$ cat src/rtl/window_scheduler.sv
// Raster-scan 3x3 window sequencer: buffers two lines in a shift chain, emits one
// zero-masked neighbourhood plus kernel-select code per pixel, then drains the frame tail.
module window_scheduler #(
   parameter int DATA_WIDTH = 8,
   parameter int IMG_WIDTH  = 4,
   parameter int IMG_HEIGHT = 3
) (
   input  logic                  clk,
   input  logic                  rst_n,
   input  logic                  frame_start,
   input  logic                  in_valid,
   output logic                  in_ready,
   input  logic [DATA_WIDTH-1:0] in_data,
   output logic                  out_valid,
   input  logic                  out_ready,
   output logic [DATA_WIDTH-1:0] line0_data0,
   output logic [DATA_WIDTH-1:0] line0_data1,
   output logic [DATA_WIDTH-1:0] line0_data2,
   output logic [DATA_WIDTH-1:0] line1_data0,
   output logic [DATA_WIDTH-1:0] line1_data1,
   output logic [DATA_WIDTH-1:0] line1_data2,
   output logic [DATA_WIDTH-1:0] line2_data0,
   output logic [DATA_WIDTH-1:0] line2_data1,
   output logic [DATA_WIDTH-1:0] line2_data2,
   output logic [3:0]            corner_type,
   output logic                  frame_done
);

   // state | meaning
   // IDLE  | waiting for frame_start, no handshakes
   // FILL  | accepting the first W+1 pixels, no windows yet
   // RUN   | one window per accepted pixel
   // FLUSH | shifting W+1 zero pixels to drain the last windows

   localparam int CHAIN = 2*IMG_WIDTH + 3;
   localparam int CW    = $clog2(IMG_WIDTH);
   localparam int RW    = $clog2(IMG_HEIGHT);
   localparam int FW    = $clog2(IMG_WIDTH + 2);
   localparam logic [CW-1:0] COL_LAST = CW'(IMG_WIDTH - 1);
   localparam logic [RW-1:0] ROW_LAST = RW'(IMG_HEIGHT - 1);
   localparam logic [FW-1:0] FL_INIT  = FW'(IMG_WIDTH + 1);

   typedef enum logic [1:0] {IDLE, FILL, RUN, FLUSH} state_t;

   state_t                             state_q;
   logic [CHAIN-1:0][DATA_WIDTH-1:0]   chain_q;
   logic [CHAIN-1:0][DATA_WIDTH-1:0]   chain_d;
   logic [8:0][DATA_WIDTH-1:0]         win_q;
   logic [8:0][DATA_WIDTH-1:0]         win_d;
   logic [3:0]                         corner_q;
   logic [3:0]                         corner_d;
   logic                               out_valid_q;
   logic                               frame_done_q;
   logic [CW-1:0]                      in_col_q;
   logic [RW-1:0]                      in_row_q;
   logic [CW-1:0]                      win_col_q;
   logic [RW-1:0]                      win_row_q;
   logic [FW-1:0]                      fl_cnt_q;

   logic                  slot_free;
   logic                  accept;
   logic                  flush_shift;
   logic                  load;
   logic                  out_hs;
   logic [DATA_WIDTH-1:0] pix;

   assign slot_free   = !out_valid_q || out_ready;
   assign in_ready    = (state_q == FILL) || ((state_q == RUN) && slot_free);
   assign accept      = in_valid && in_ready;
   assign flush_shift = (state_q == FLUSH) && (fl_cnt_q != '0) && slot_free;
   assign load        = ((state_q == RUN) && accept) || flush_shift;
   assign out_hs      = out_valid_q && out_ready;
   assign pix         = accept ? in_data : '0;
   assign chain_d     = {chain_q[CHAIN-2:0], pix};

   // Newest pixel sits at chain index 0, so the centre of the window being loaded
   // is W+1 pixels back; line K starts (2-K)*W+2 entries into the chain.
   always_comb begin
      logic keep;
      win_d = '0;
      keep  = 1'b0;
      for (int k = 0; k < 3; k++) begin
         for (int j = 0; j < 3; j++) begin
            keep = !((k == 0 && win_row_q == '0)      ||
                     (k == 2 && win_row_q == ROW_LAST) ||
                     (j == 0 && win_col_q == '0)      ||
                     (j == 2 && win_col_q == COL_LAST));
            if (keep)
               win_d[k*3+j] = chain_d[(2-k)*IMG_WIDTH + 2 - j];
         end
      end
   end

   always_comb begin
      corner_d = 4'd8;
      if (win_col_q == '0)
         corner_d = (win_row_q == '0) ? 4'd1 : (win_row_q == ROW_LAST) ? 4'd5 : 4'd3;
      else if (win_col_q == COL_LAST)
         corner_d = (win_row_q == '0) ? 4'd2 : (win_row_q == ROW_LAST) ? 4'd6 : 4'd4;
   end

   always_ff @(posedge clk or negedge rst_n) begin
      if (!rst_n) begin
         state_q      <= IDLE;
         chain_q      <= '0;
         win_q        <= '0;
         corner_q     <= '0;
         out_valid_q  <= 1'b0;
         frame_done_q <= 1'b0;
         in_col_q     <= '0;
         in_row_q     <= '0;
         win_col_q    <= '0;
         win_row_q    <= '0;
         fl_cnt_q     <= '0;
      end else begin
         frame_done_q <= 1'b0;

         if (accept || flush_shift)
            chain_q <= chain_d;

         if (accept) begin
            if (in_col_q == COL_LAST) begin
               in_col_q <= '0;
               in_row_q <= (in_row_q == ROW_LAST) ? '0 : in_row_q + 1'b1;
            end else begin
               in_col_q <= in_col_q + 1'b1;
            end
         end

         if (load) begin
            win_q       <= win_d;
            corner_q    <= corner_d;
            out_valid_q <= 1'b1;
            if (win_col_q == COL_LAST) begin
               win_col_q <= '0;
               win_row_q <= (win_row_q == ROW_LAST) ? '0 : win_row_q + 1'b1;
            end else begin
               win_col_q <= win_col_q + 1'b1;
            end
         end else if (out_hs) begin
            out_valid_q <= 1'b0;
            corner_q    <= '0;
         end

         if (flush_shift)
            fl_cnt_q <= fl_cnt_q - 1'b1;

         case (state_q)
            IDLE: begin
               if (frame_start) begin
                  state_q   <= FILL;
                  chain_q   <= '0;
                  in_col_q  <= '0;
                  in_row_q  <= '0;
                  win_col_q <= '0;
                  win_row_q <= '0;
               end
            end
            FILL: begin
               if (accept && in_row_q == RW'(1) && in_col_q == '0)
                  state_q <= RUN;
            end
            RUN: begin
               if (accept && in_row_q == ROW_LAST && in_col_q == COL_LAST) begin
                  state_q  <= FLUSH;
                  fl_cnt_q <= FL_INIT;
               end
            end
            FLUSH: begin
               if (fl_cnt_q == '0 && out_hs) begin
                  state_q      <= IDLE;
                  frame_done_q <= 1'b1;
               end
            end
            default: state_q <= IDLE;
         endcase
      end
   end

   assign out_valid   = out_valid_q;
   assign corner_type = corner_q;
   assign frame_done  = frame_done_q;
   assign line0_data0 = win_q[0];
   assign line0_data1 = win_q[1];
   assign line0_data2 = win_q[2];
   assign line1_data0 = win_q[3];
   assign line1_data1 = win_q[4];
   assign line1_data2 = win_q[5];
   assign line2_data0 = win_q[6];
   assign line2_data1 = win_q[7];
   assign line2_data2 = win_q[8];

endmodule

$ cat config.mk
export PLATFORM = ihp-sg13g2
export DESIGN_NAME = window_scheduler
export DESIGN_NICKNAME = d
export VERILOG_FILES = /design/src/rtl/window_scheduler.sv
export SDC_FILE = /design/constraint.sdc
export NUM_CORES = 1
export LEC_CHECK = 0
export BUFFER_PORTS_ARGS = -buffer_cell sg13g2_buf_2
export CAP_MARGIN = 20
export CORE_ASPECT_RATIO = 0.7
export CORE_MARGIN = 20
export CORE_UTILIZATION = 55
export CTS_CLUSTER_DIAMETER = 80
export DETAILED_ROUTE_END_ITERATION = 8
export GPL_ROUTABILITY_DRIVEN = 0
export HOLD_SLACK_MARGIN = 0.15
export PLACE_DENSITY = 0.85
export SLEW_MARGIN = 10
export SYNTH_ARGS = -nofsm -noshare
export SYNTH_HDL_FRONTEND = slang
export SYNTH_SLANG_ARGS = --single-unit
export TNS_END_PERCENT = 30
$ cat constraint.sdc
create_clock -name clk -period 1.7 [get_ports clk]
set_clock_uncertainty 0.1 [all_clocks]
set_input_delay 0.085 -clock clk [delete_from_list [all_inputs] [get_ports clk]]
set_output_delay 0.085 -clock clk [all_outputs]
set_load 0.05 [all_outputs]
Yosys cells after proc, flatten, opt, wreduce, memory -nomap -nowiden
Index checks and enable logic that the tools add are counted.
{"block": "classes", "addsub": 5, "n_eq_ne": 12, "n_mux": 50, "n_reduce_logical": 28}
{"operator": "$mux W88", "count": 3}
{"operator": "$mux W8", "count": 9}
{"operator": "$mux W2", "count": 23}
{"operator": "$mux W3", "count": 6}
{"operator": "$mux W4", "count": 4}
{"operator": "$eq A2 B2 Y1 const B", "count": 6}
{"operator": "$logic_and A1 B1 Y1", "count": 11}
{"operator": "$add A2 B1 Y2 const B", "count": 4}
{"operator": "$logic_not A2 Y1", "count": 4}
{"operator": "$logic_or A1 B1 Y1", "count": 8}
{"operator": "$pmux W2 S4", "count": 1}
{"operator": "$ne A2 B1 Y1 const B", "count": 3}
{"operator": "$eq A2 B1 Y1 const B", "count": 2}
{"operator": "$mux W1", "count": 4}
{"operator": "$reduce_and A4 Y1", "count": 1}
{"operator": "$logic_not A3 Y1", "count": 1}
{"operator": "$reduce_bool A3 Y1", "count": 1}
{"operator": "$sub A3 B1 Y3 const B", "count": 1}
{"operator": "$ne A2 B2 Y1 const B", "count": 1}
{"operator": "$reduce_bool A2 Y1", "count": 1}
{"operator": "$logic_not A1 Y1", "count": 1}
{"block": "totals", "ff_bits": 179, "wordCells": 124, "input_bits": 13}

Longest topological paths before layout
Gate-level depths: netlist of the first run.
{"block": "depth", "ltp_word": 10, "mapped_depth": 9, "depth_no_buf": 5}

Worst setup path before layout of the first run
Ideal clock, no wire load.
{"block": "synth_timing", "path_kind": "register -> register", "from": "register out_valid_q, in the netlist out_valid", "to": "register chain_q, in the netlist chain_d[16]", "setup_time_ps": 122, "path_stages_with_launch": 9, "path_buffers": 3, "slack_ps": 308, "t_arrival_ps": 1171, "cell_sequence": "dfrbpq_1 > nand2b_1 > buf_4 > a21oi_2 > inv_2 > a22oi_1 > buf_8 > buf_8 > mux2_1"}
{"block": "synth_between", "elab_chain_cells": 9, "elab_cells_between_ends": 10, "cone_classes": "3 x mux; 7 x reduce/logical"}
{"element": "start: declaration", "line_no": "52", "source": "logic out_valid_q;"}
{"element": "start signal: assignment", "line_no": "108", "source": "out_valid_q <= 1'b0;"}
{"element": "start signal: assignment", "line_no": "133", "source": "out_valid_q <= 1'b1;"}
{"element": "start signal: assignment", "line_no": "141", "source": "out_valid_q <= 1'b0;"}
{"element": "$logic_not A1 Y1 *", "line_no": "67", "source": "assign slot_free = !out_valid_q || out_ready;"}
{"element": "$logic_or A1 B1 Y1 *", "line_no": "67"}
{"element": "$logic_and A1 B1 Y1", "line_no": "68", "source": "assign in_ready = (state_q == FILL) || ((state_q == RUN) && slot_free);"}
{"element": "$logic_or A1 B1 Y1", "line_no": "68"}
{"element": "$logic_and A1 B1 Y1", "line_no": "69", "source": "assign accept = in_valid && in_ready;"}
{"element": "$logic_or A1 B1 Y1 *", "line_no": "118", "source": "if (accept || flush_shift)"}
{"element": "$mux W88 *", "line_no": "118"}
{"element": "$mux W88", "line_no": "150", "source": "if (frame_start) begin"}
{"element": "$mux W88 *", "line_no": "148", "source": "case (state_q)"}
{"element": "end signal: assignment", "line_no": "119", "source": "chain_q <= chain_d;"}
{"element": "end: declaration", "line_no": "46", "source": "logic [CHAIN-1:0][DATA_WIDTH-1:0] chain_q;"}
Every way passes the cells marked *; elsewhere a longest branch is shown, timed or not.
A chain may end at the register's enable or synchronous reset.

Worst setup path in the final report of the first run
{"block": "layout_timing", "from": "register state_q[1]", "to": "register win_q, in the netlist line2_data2[4]"}
{"block": "layout_between", "elab_chain_cells": 6, "elab_cells_between_ends": 12, "cone_classes": "3 x eq/ne; 2 x mux; 7 x reduce/logical"}
{"element": "start: declaration", "line_no": "45", "source": "state_t state_q;"}
{"element": "start signal: assignment", "line_no": "104", "source": "state_q <= IDLE;"}
{"element": "start signal: assignment", "line_no": "151", "source": "state_q <= FILL;"}
{"element": "start signal: assignment", "line_no": "161", "source": "state_q <= RUN;"}
{"element": "$eq A2 B2 Y1", "line_no": "68, 71"}
{"element": "$logic_and A1 B1 Y1", "line_no": "68"}
{"element": "$logic_or A1 B1 Y1", "line_no": "68"}
{"element": "$logic_and A1 B1 Y1", "line_no": "69"}
{"element": "$mux W8 or $logic_and A1 B1 Y1 (tied branches)", "line_no": "73, 71"}
{"element": "$mux W8 or $logic_or A1 B1 Y1 (tied branches)", "line_no": "88, 71"}
{"element": "end signal: assignment", "line_no": "131", "source": "win_q <= win_d;"}
{"element": "end: declaration", "line_no": "48", "source": "logic [8:0][DATA_WIDTH-1:0] win_q;"}
Several ways; a longest one is shown, not always the timed one.

==> results of run 1 <==
per-layer routing:
metal | share of wire | track usage | up-vias | wire, um
Metal1 | - | - | 2695 | -
Metal2 | 0.55 | 0.2147 | 2452 | 13950
Metal4 | 0.024 | 0.001743 | 7 | 596
Metal5 | 0.0010 | 0 | - | 26
Metal3 | 0.42 | 0.1286 | 124 | 10660
worst min-delay path, cell delays in order:
cell	delay, ns
dlygate4sd3_1	0.36
buf_2	0.09
nand3_1	0.05
o21ai_1	0.04
sequential cells by signal, indices dropped and copies added, names as in the netlist, 3 cells and up:
name	cells
line2_data2	8
line2_data1	8
line0_data1	8
corner_type	4
line1_data2	8
line1_data0	8
line1_data1	8
line0_data0	8
line0_data2	8
chain_d	80
line2_data0	8
fl_cnt_q	3
worst paths after layout:
kind | startpoint | end | slack, ns
max | state_q[1]$_DFFE_PN0P_ | line2_data2[4]$_DFFE_PN0P_ | 0.10
min | in_data[0] | chain_d[8]$_DFF_PN0_ | 0.19
max reg2reg | state_q[1]$_DFFE_PN0P_ | line2_data2[4]$_DFFE_PN0P_ | 0.10
min reg2reg | line1_data2[2]$_DFFE_PN0P_ | line1_data2[2]$_DFFE_PN0P_ | 0.20
max in group asynchronous | rst_n | chain_d[65]$_DFF_PN0_ | 0.70
min in group asynchronous | rst_n | chain_d[15]$_DFF_PN0_ | 0.27
per-stage QoR:
| stage | cells | instance area [sq um] | setup slack (ns) | total power [mW] |
|---|---|---|---|---|
| floorplan | 631 | 13980 | 0.3076 | 12.68 |
| global placement | 766 | 14930 | 0.1590 | 13.69 |
| detailed placement | 766 | 14930 | 0.04112 | 13.92 |
| CTS | 839 | 16710 | 0.02436 | 18.09 |
| global route | 839 | 16720 | 0.0009923 | 18.76 |
| finish | 839 | 16720 | 0.1049 | 18.06 |
Yosys cell counts, drive strengths merged (6+ instances only):
master and instances:
dfrbpq 171, mux2 139, and2 103, o21ai 47, buf 46, nand2 31
nor2b 22, nor2 13, nand3 11, and4 10, inv 8, a21oi 7
nand2b 6
layout make-up:
type	instances	area (sq um)	share of cell area
clock buffer	49	1504	0.08994
clock inverter	11	59.88	0.003580
inverter	8	45.36	0.002712
multi-input combinational	406	4986	0.2981
sequential	171	8377	0.5009
timing repair buffer	194	1751	0.1047
what timing repair did:
item / 4_1_cts / 5_1_grt
resized for setup: 0 / 6
hold buffers: 13 / 0
endpoints found under the setup margin: 0 / 67
hold endpoints to repair: 65 / 0
power groups by stage:
stage	Sequential [mW]	Combinational [mW]	Clock, mW
4_1_cts	8.42	5.55	4.12
3_5_place_dp	8.44	5.48	0
2_1_floorplan	9.17	3.51	0
5_1_grt	8.54	5.94	4.28
3_3_place_gp	8.40	5.29	0
6_report	8.41	5.56	4.09
logic make-up after synthesis:
logic type      share of synthesized area
buf+inv                           0.04452
simple gates                       0.1360
compound gates                    0.03880
flops                              0.5992
xor+xnor                         0.001038
mux                                0.1804
==> summary.txt, run 1 <==
Logic synthesis
  – Syn avg cell area: roughly 22 sq um
  – Post-synth net total: 644
  – Register area share after synthesis: 0.5992
  – Largest area contributor in the synthesized netlist: dfrbpq_1
  – Synth warn: 1
  – Yosys reg bits: ~170
  – Netlist Area Pre-Place: between 10000 and 15000 sq um
  – Top-area cell type share of the netlist area: 0.5992
  – Most area-consuming cells after synthesis: dfrbpq_1, mux2_1, and2_1
  – Syn Inst Count: roughly 630
  – Synth Flop Type: dfrbpq_1
  – Synth unique cells: 27

Timing
  – Final setup vio count: 0
  – Smallest hold slack: about 0.19 ns
  – Transition time of the tightest slew-check pin: 0.4665 ns
  – Final TNS setup: 0 ns
  – Final Max Slew Viols: 0
  – Tcrit/Tclk final: 0.9383
  – Unrepaired setup endpoints after global routing: false
  – Final hold violation count: 0
  – Final min period: between 1.5 and 2 ns
  – Highest clock rate: 626.9 MHz
  – Max-Slew Margin vs Limit: 0.8140
  – Max-fanout violation count: 1

CTS
  – Clk pin slew, worst setup/hold paths: 0.03 ns
  – CTS sink count: between 150 and 200
  – Clock latency at the later pin of the worst-skew pair: around 0.37 ns
  – Max clock buf depth: 3
  – Setup bufs post-CTS: 0
  – Htree depth: 5
  – CTS buffer count: 49
  – CTS tree: built
  – CTS root buf: buf_8

Worst setup path
  – Critical path depth: 7
  – Arrival @ worst endpoint: roughly 1.7 ns
  – CP Max Fanout: 8
  – Worst Setup End Kind: flip-flop
  – Worst path cell trace: nor2b_1 -> a21oi_2 -> inv_2 -> buf_1 -> buf_1 -> and4_1 -> mux2_1
  – Worst reg2reg path depth: 7
  – Worst path most repeated cell: buf_1
  – CP Data Required Time: around 1.9 ns
  – Critical path class: reg2reg
  – Crit start category: flip-flop
  – Delay-heaviest family, CP: buffers and inverters
  – Crit-path slowest cell: dfrbpq_1
  – Critical Path Max Stage Delay: 0.26 ns
  – Critical path buffers and inverters: 3

Place
  – Port bufs: slightly above 90
  – Post-DP HPWL: between 15 and 20 mm

Final layout
  – Area Growth Syn to Fin: 19.62%
  – Final antenna diode count: 0
  – Most common cell after layout, fill and taps aside: dfrbpq_1
  – Fillers: 1000
  – Share of layout cells above drive strength 1: 0.1979
  – Final Net Count: 843
  – End-of-flow core utilization: 0.6846
  – Most frequent cells in the layout: dfrbpq_1, mux2_1, buf_2, and2_1, buf_1

Detailed routing
  – Final ANT Viol Nets: 0
  – Vias/cell: about 6.3
  – DRC errors left: 0
  – Via Count: 5278
  – First-pass DRT Iterations: 4
  – DRT iter0 DRCs: roughly 240
  – Routed len/inst: approximately 30 um
  – DRT Wirelength: 25.23 mm

Pwr
  – Pwr Density: ~1100 nW/um^2
  – Combinational Power Share: 0.308
  – Reg power frac: 0.466
  – Switching fraction of total power: 0.2763
  – Leak Pwr: about 630 nW
  – VDD IR max: 17.37 mV
  – Cell Int Power: about 13 mW
  – NetSw: 4.991 mW
  – Clk pwr share: 0.227

Die
  – Die area: ~40000 sq um
  – Core area: roughly 24000 sq um
  – N_taps: 0
  – DIE HEIGHT: around 170 um
  – Starting density of the core: 0.5723
  – Row count: 34
  – Chip width: about 230 um
  – Io pins: between 90 and 100

GRT
  – Total gr overflow: 0
  – Global-route wire length before repair: ~40 mm
  – Total GRT Usage: 0.08377
  – Largest net degree at the start of global routing: 17
  – Initial antenna violation count: 0
  – Vias in the first global route: roughly 5600

Job
  – Max-Cap Viols: 0

Outcome
  – Failing checks: fanout limit
  – Status: finished, violations left

Worst hold path
  – WHS Path Cells: 4
  – Type of the worst min-delay path: in2reg
(Power assumes the default switching activity.)
==> inputs of run 2 (changes only) <==
--- a/config.mk
+++ b/config.mk
@@ -6,7 +6,6 @@
 export NUM_CORES = 1
 export LEC_CHECK = 0
 export BUFFER_PORTS_ARGS = -buffer_cell sg13g2_buf_2
-export CAP_MARGIN = 20
 export CORE_ASPECT_RATIO = 0.7
 export CORE_MARGIN = 20
 export CORE_UTILIZATION = 55
@@ -14,6 +13,7 @@
 export DETAILED_ROUTE_END_ITERATION = 8
 export GPL_ROUTABILITY_DRIVEN = 0
 export HOLD_SLACK_MARGIN = 0.15
+export MAX_ROUTING_LAYER = Metal4
 export PLACE_DENSITY = 0.85
 export SLEW_MARGIN = 10
 export SYNTH_ARGS = -nofsm -noshare
==> summary.txt, run 2 (synthesis results as in run 1) <==
Worst setup path
  – Worst reg2reg path depth: 7 (unchanged)
  – Crit start category: flip-flop (unchanged)
  – R2R Setup Slk: 0.09 ns (was 0.10 ns)
  – Critical Path Max Stage Delay: 0.41 ns (was 0.26 ns)
  – Worst path cell trace: nor2b_1 -> a21oi_2 -> inv_2 -> buf_1 -> nand3_1 -> dlygate4sd3_1 -> o21ai_1 (was nor2b_1 -> a21oi_2 -> inv_2 -> buf_1 -> buf_1 -> and4_1 -> mux2_1)
  – Worst Setup End Kind: flip-flop (unchanged)
  – CP Data Required Time: 1.82 ns (was 1.85 ns)
  – Critical path buffers and inverters: 3 (unchanged)
  – Critical path class: reg2reg (unchanged)
  – Arrival @ worst endpoint: 1.73 ns (was 1.74 ns)
  – Delay-heaviest family, CP: buffers and inverters (unchanged)
  – R2R Path Start: state_q[1]$_DFFE_PN0P_ (unchanged)
  – Crit-path slowest cell: dlygate4sd3_1 (was dfrbpq_1)
  – CP Max Fanout: 7 (was 8)
  – Critical R2R Capture: chain_d[15]$_DFF_PN0_ (was line2_data2[4]$_DFFE_PN0P_)

Die
  – Die area: 39980 sq um (unchanged)
  – Io pins: 92 (unchanged)
  – Row count: 34 (unchanged)
  – N_taps: 0 (unchanged)
  – Starting density of the core: 0.5723 (unchanged)
  – Core area: 24430 sq um (unchanged)
  – Chip width: 230.6 um (unchanged)
  – DIE HEIGHT: 173.4 um (unchanged)

Final layout
  – Final Net Count: 843 (unchanged)
  – Max reg flops: 80 (unchanged)
  – Final antenna diode count: 0 (unchanged)
  – Share of layout cells above drive strength 1: 0.1990 (was 0.1979)
  – Most frequent cells in the layout: dfrbpq_1, mux2_1, buf_2, and2_1, buf_1 (unchanged)
  – Area Growth Syn to Fin: 19.64% (was 19.62%)
  – Most common cell after layout, fill and taps aside: dfrbpq_1 (unchanged)
  – Final instance area: 16730 sq um (was 16720 sq um)
  – Finished Layout Cells: 839 (unchanged)

Detailed routing
  – First-pass DRT Iterations: 4 (unchanged)
  – DRC errors left: 0 (unchanged)
  – Vias/cell: 6.293 (was 6.291)
  – Via Count: 5280 (was 5278)
  – DRT Wirelength: 25.24 mm (was 25.23 mm)
  – Final ANT Viol Nets: 0 (unchanged)
  – Routed len/inst: 30.09 um (was 30.07 um)
  – DRT iter0 DRCs: 233 (was 242)

GRT
  – Total GRT Usage: 0.1160 (was 0.08377)
  – Initial antenna violation count: 0 (unchanged)
  – Total gr overflow: 0 (unchanged)
  – Global-route wire length before repair: 39.88 mm (was 39.79 mm)
  – Largest net degree at the start of global routing: 17 (unchanged)
  – Vias in the first global route: 5637 (was 5619)

Pwr
  – Pwr Density: 1080 nW/um^2 (about the same)
  – VDD IR max: 17.43 mV (was 17.37 mV)
  – Leak Pwr: 634.0 nW (was 633.9 nW)

Timing
  – Transition time of the tightest slew-check pin: 0.4824 ns (was 0.4665 ns)
  – Final setup vio count: 0 (unchanged)
  – Tcrit/Tclk final: 0.9446 (was 0.9383)
  – Max-fanout violation count: 1 (unchanged)
  – Unrepaired setup endpoints after global routing: false (unchanged)
  – Final TNS setup: 0 ns (unchanged)
  – Final hold violation count: 0 (unchanged)
  – Final min period: 1.606 ns (was 1.595 ns)
  – Final Max Slew Viols: 0 (unchanged)
  – Setup ws final: 0.09425 ns (was 0.1049 ns)
  – Max-Slew Margin vs Limit: 0.8076 (was 0.8140)
  – Highest clock rate: 622.8 MHz (was 626.9 MHz)

CTS
  – CTS root buf: buf_8 (unchanged)
  – Clock latency at the later pin of the worst-skew pair: 0.36 ns (was 0.37 ns)
  – Htree depth: 5 (unchanged)
  – Clk pin slew, worst setup/hold paths: 0.03 ns (about the same)
  – CTS sink count: 171 (unchanged)
  – CTS buffer count: 49 (unchanged)
  – CTS tree: built (unchanged)
  – Max clock buf depth: 3 (unchanged)

Worst hold path
  – Worst hold start: in_data[0] (unchanged)
  – WHS Path Cells: 4 (unchanged)
  – Type of the worst min-delay path: in2reg (unchanged)
  – Hold Path Sink: chain_d[8]$_DFF_PN0_ (unchanged)

Place
  – Setup WS pre-CTS: 0.04112 ns (unchanged)
  – Placed insts: 766 (unchanged)
  – Port bufs: 91 (unchanged)
  – Placed inst area: 14930 sq um (unchanged)
  – Post-DP HPWL: 18.66 mm (unchanged)

Outcome
  – Status: finished, violations left (unchanged)
  – Failing checks: fanout limit (unchanged)

Job
  – Max-Cap Viols: 0 (unchanged)
run 2: cell types whose count changed in the layout (fill, tap and decap cells not counted):
| cell | change |
|---|---|
| buf_2 | +1 |
| buf_1 | -1 |
run 2: worst reg2reg max path, stage delays in order (launching register included):
cell,delay [ns]
dfrbpq_1,0.26
nor2b_1,0.20
a21oi_2,0.16
inv_2,0.08
buf_1,0.12
nand3_1,0.09
dlygate4sd3_1,0.41
o21ai_1,0.05
run 2: what timing repair did:
action                                  in CTS  in global routing
setup buffers                                0                  0
endpoints found under the setup margin       0                 70
gates resized for setup                      0                  7
hold endpoints to repair                    65                  0
hold buffers                                13                  0
run 2: worst max-delay path by stage:
| stage | startpoint | end | slack, ns | depth (start not counted) |
|---|---|---|---|---|
| global route | state_q[1]$_DFFE_PN0P_ | in_ready | 0.0008 | 5 |
| CTS | out_valid$_DFFE_PN0P_ | chain_d[61]$_DFF_PN0_ | 0.02 | 7 |
| detailed placement | out_valid$_DFFE_PN0P_ | chain_d[59]$_DFF_PN0_ | 0.04 | 7 |
| floorplan | out_valid$_DFFE_PN0P_ | chain_d[16]$_DFF_PN0_ | 0.31 | 8 |
| finish | state_q[1]$_DFFE_PN0P_ | chain_d[15]$_DFF_PN0_ | 0.09 | 7 |
| global placement | out_valid$_DFFE_PN0P_ | chain_d[62]$_DFF_PN0_ | 0.16 | 7 |
run 2: per-layer routing:
layer,wire length (um),GRT usage,part of all wire
Metal3,10690,0.1282,0.42
Metal4,1040,0.001743,0.041
Metal2,13520,0.2144,0.54
Metal5,0,-,0
run 2: final cells by class:
type / count / area [sq um]
fill: 999 / 7704
multi-input combinational: 406 / 4986
clock buffer: 49 / 1504
timing repair buffer: 194 / 1753
sequential: 171 / 8377
clock inverter: 11 / 59.88
inverter: 8 / 45.36
run 2: power breakdown:
| group | internal [mW] | switching, mW |
|---|---|---|
| Combinational | 2.57 | 2.99 |
| Clock | 2.81 | 1.29 |
| Sequential | 7.69 | 0.712 |
run 2: stage by stage:
step | utilization | total power, mW | hold WS [ns]
floorplan | - | 12.68 | 0.08201
global placement | 0.6113 | 13.69 | 0.1662
detailed placement | 0.6113 | 13.92 | 0.1727
CTS | 0.6840 | 18.09 | 0.1612
global route | 0.6846 | 18.76 | 0.1625
finish | 0.6846 | 18.06 | 0.1827
==> inputs of run 3 (changes only) <==
--- a/config.mk
+++ b/config.mk
@@ -14,7 +14,8 @@
 export GPL_ROUTABILITY_DRIVEN = 0
 export HOLD_SLACK_MARGIN = 0.15
 export MAX_ROUTING_LAYER = Metal4
-export PLACE_DENSITY = 0.85
+export PLACE_DENSITY = 0.86
+export SETUP_SLACK_MARGIN = 0.4
 export SLEW_MARGIN = 10
 export SYNTH_ARGS = -nofsm -noshare
 export SYNTH_HDL_FRONTEND = slang
==> constraint.sdc (replaced) <==
create_clock -name clk -period 1.7 [get_ports clk]
set_clock_uncertainty 0.1 [all_clocks]
set_input_delay 0.51 -clock clk [delete_from_list [all_inputs] [get_ports clk]]
set_output_delay 0.51 -clock clk [all_outputs]
set_load 0.05 [all_outputs]
==> summary.txt, run 3 (synthesis results as in run 1) <==
CTS
  – Clock latency at the later pin of the worst-skew pair: 0.37 ns (was 0.36 ns)
  – CTS sink count: 171 (unchanged)
  – CTS tree: built (unchanged)
  – Htree depth: 5 (unchanged)
  – CTS root buf: buf_8 (unchanged)
  – CTS hold repair buffers: 0 (was 13)
  – CTS buffer count: 49 (unchanged)
  – Max clock buf depth: 3 (unchanged)
  – Clk pin slew, worst setup/hold paths: 0.03 ns (about the same)

Final layout
  – Area of the multi-input gates: 5015 sq um (was 4986 sq um)
  – Sequential cell area: 8381 sq um (was 8377 sq um)
  – Area Growth Syn to Fin: 28.42% (was 19.64%)
  – Most common cell after layout, fill and taps aside: dfrbpq_1 (unchanged)
  – Final Net Count: 880 (was 843)
  – Finished Layout Cells: 876 (was 839)
  – Max reg flops: 80 (unchanged)
  – End-of-flow core utilization: 0.7349 (was 0.6846)
  – Share of layout cells above drive strength 1: 0.2409 (was 0.1990)
  – Final antenna diode count: 0 (unchanged)
  – Fillers: 898 (was 999)
  – Most frequent cells in the layout: dfrbpq_1, mux2_1, buf_2, and2_1, buf_1 (unchanged)

Pwr
  – Reg power frac: 0.423 (was 0.465)
  – Clk pwr share: 0.208 (was 0.227)
  – Switching fraction of total power: 0.2789 (was 0.2761)
  – Pwr Density: 1113 nW/um^2 (was 1080 nW/um^2)
  – Cell Int Power: 14.40 mW (was 13.08 mW)
  – VDD IR max: 17.56 mV (was 17.43 mV)
  – NetSw: 5.571 mW (was 4.987 mW)
  – Leak Pwr: 592.8 nW (was 634.0 nW)
  – Combinational Power Share: 0.369 (was 0.308)

Timing
  – Smallest hold slack: 0.2056 ns (was 0.1827 ns)
  – Tcrit/Tclk final: 0.9512 (was 0.9446)
  – Final min period: 1.617 ns (was 1.606 ns)
  – Transition time of the tightest slew-check pin: 0.3841 ns (was 0.4824 ns)
  – Max-fanout violation count: 1 (unchanged)
  – Final Max Slew Viols: 0 (unchanged)
  – Unrepaired setup endpoints after global routing: true (was false)
  – Highest clock rate: 618.4 MHz (was 622.8 MHz)
  – Max-Slew Margin vs Limit: 0.8468 (was 0.8076)
  – Final TNS setup: 0 ns (unchanged)
  – Final hold violation count: 0 (unchanged)
  – Final setup vio count: 0 (unchanged)

Detailed routing
  – First-pass DRT Iterations: 4 (unchanged)
  – Via Count: 5762 (was 5280)
  – Routed len/inst: 33.93 um (was 30.09 um)
  – DRT Wirelength: 29.72 mm (was 25.24 mm)
  – Metal3 WL: 12.05 mm (was 10.69 mm)
  – Metal2 wire length: 16.19 mm (was 13.52 mm)
  – Final ANT Viol Nets: 0 (unchanged)
  – DRT iter0 DRCs: 337 (was 233)
  – DRC errors left: 0 (unchanged)
  – Vias/cell: 6.578 (was 6.293)
  – Metal4 wire length: 1.480 mm (was 1.040 mm)

Place
  – Port bufs: 91 (unchanged)
  – Post-DP HPWL: 18.51 mm (was 18.66 mm)
  – Placed insts: 774 (was 766)

Worst setup path
  – R2R Path Start: out_valid$_DFFE_PN0P_ (was state_q[1]$_DFFE_PN0P_)
  – Critical R2R Capture: fl_cnt_q[0]$_DFF_PN0_ (was chain_d[15]$_DFF_PN0_)
  – Critical path class: in2reg (was reg2reg)
  – Worst Setup End Kind: flip-flop (unchanged)
  – CP Max Fanout: 3 (was 7)
  – Crit start category: primary input (was flip-flop)
  – R2R Setup Slk: 0.13 ns (was 0.09 ns)
  – Arrival @ worst endpoint: 1.77 ns (was 1.73 ns)
  – CP Launch Point: out_ready (was state_q[1]$_DFFE_PN0P_)
  – Setup crit end: fl_cnt_q[0]$_DFF_PN0_ (was chain_d[15]$_DFF_PN0_)
  – CP Data Required Time: 1.85 ns (was 1.82 ns)
  – Worst reg2reg path depth: 15 (was 7)

Die
  – Chip width: 230.6 um (unchanged)
  – N_taps: 0 (unchanged)
  – Core area: 24430 sq um (unchanged)
  – Starting density of the core: 0.5723 (unchanged)
  – Die area: 39980 sq um (unchanged)
  – Io pins: 92 (unchanged)
  – DIE HEIGHT: 173.4 um (unchanged)
  – Row count: 34 (unchanged)

Worst hold path
  – Type of the worst min-delay path: reg2reg (was in2reg)
  – Worst hold start: line1_data2[4]$_DFFE_PN0P_ (was in_data[0])

GRT
  – Vias in the first global route: 5872 (was 5637)
  – Largest net degree at the start of global routing: 17 (unchanged)
  – Global-route wire length before repair: 43.86 mm (was 39.88 mm)
  – Total GRT Usage: 0.1297 (was 0.1160)
  – Initial antenna violation count: 0 (unchanged)
  – Total gr overflow: 0 (unchanged)

Job
  – Max-Cap Viols: 0 (unchanged)

Outcome
  – Failing checks: fanout limit (unchanged)
  – Status: finished, violations left (unchanged)
[run 3: critical path, cell delays in order]
cell and delay (ns):
buf_16 0.05, nand2b_2 0.09, buf_1 0.07, buf_1 0.07, buf_1 0.06, buf_2 0.08, and3_1 0.14, buf_1 0.07
buf_1 0.07, buf_2 0.07, buf_1 0.07, buf_1 0.09, buf_1 0.08, buf_1 0.07, mux2_1 0.13, nand2_2 0.05
[run 3: routing by layer]
metal / up-vias / GRT usage / part of all wire
Metal1: 2769 / - / -
Metal2: 2767 / 0.2484 / 0.54
Metal3: 226 / 0.1367 / 0.41
Metal4: 0 / 0.001960 / 0.050
Metal5: - / - / 0
[run 3: area by class of cell]
type                    count  area share
clock buffers              49     0.08378
clock inverters            11    0.003335
inverters                   8    0.002527
multi-input cells         406      0.2793
flip-flops and latches    171      0.4668
repair buffers            231      0.1642
[run 3: worst min-delay path by stage]
stage / cells after the start / slack (ns) / to
floorplan: 2 / 0.18 / line1_data2[0]$_DFFE_PN0P_
global placement: 2 / 0.19 / line2_data1[5]$_DFFE_PN0P_
detailed placement: 2 / 0.19 / line2_data1[4]$_DFFE_PN0P_
CTS: 2 / 0.20 / line1_data2[2]$_DFFE_PN0P_
global route: 3 / 0.21 / chain_d[10]$_DFF_PN0_
finish: 2 / 0.21 / line1_data2[4]$_DFFE_PN0P_
[run 3: stage by stage]
| step | power (mW) | area, sq um | setup slack, ns |
|---|---|---|---|
| after floorplan | 12.71 | 14000 | 0.1331 |
| after global placement | 14.11 | 15290 | 0.01144 |
| after detailed placement | 14.33 | 15290 | -0.04166 |
| after CTS | 19.51 | 17740 | 0.1709 |
| after global routing | 20.65 | 17950 | 0.01885 |
| final | 19.98 | 17950 | 0.08288 |
[run 3: power groups by stage]
stage	sequential (mW)	clock (mW)	combinational (mW)
after floorplan	9.17	0	3.54
after global placement	8.38	0	5.73
after detailed placement	8.44	0	5.89
after CTS	8.41	4.13	6.97
after global routing	8.57	4.34	7.74
final	8.45	4.15	7.37
[run 3: what timing repair did]
action	CTS	global route
pin swaps	8	2
endpoints found under the setup margin	212	245
resized for setup	58	14
setup buffers	30	12
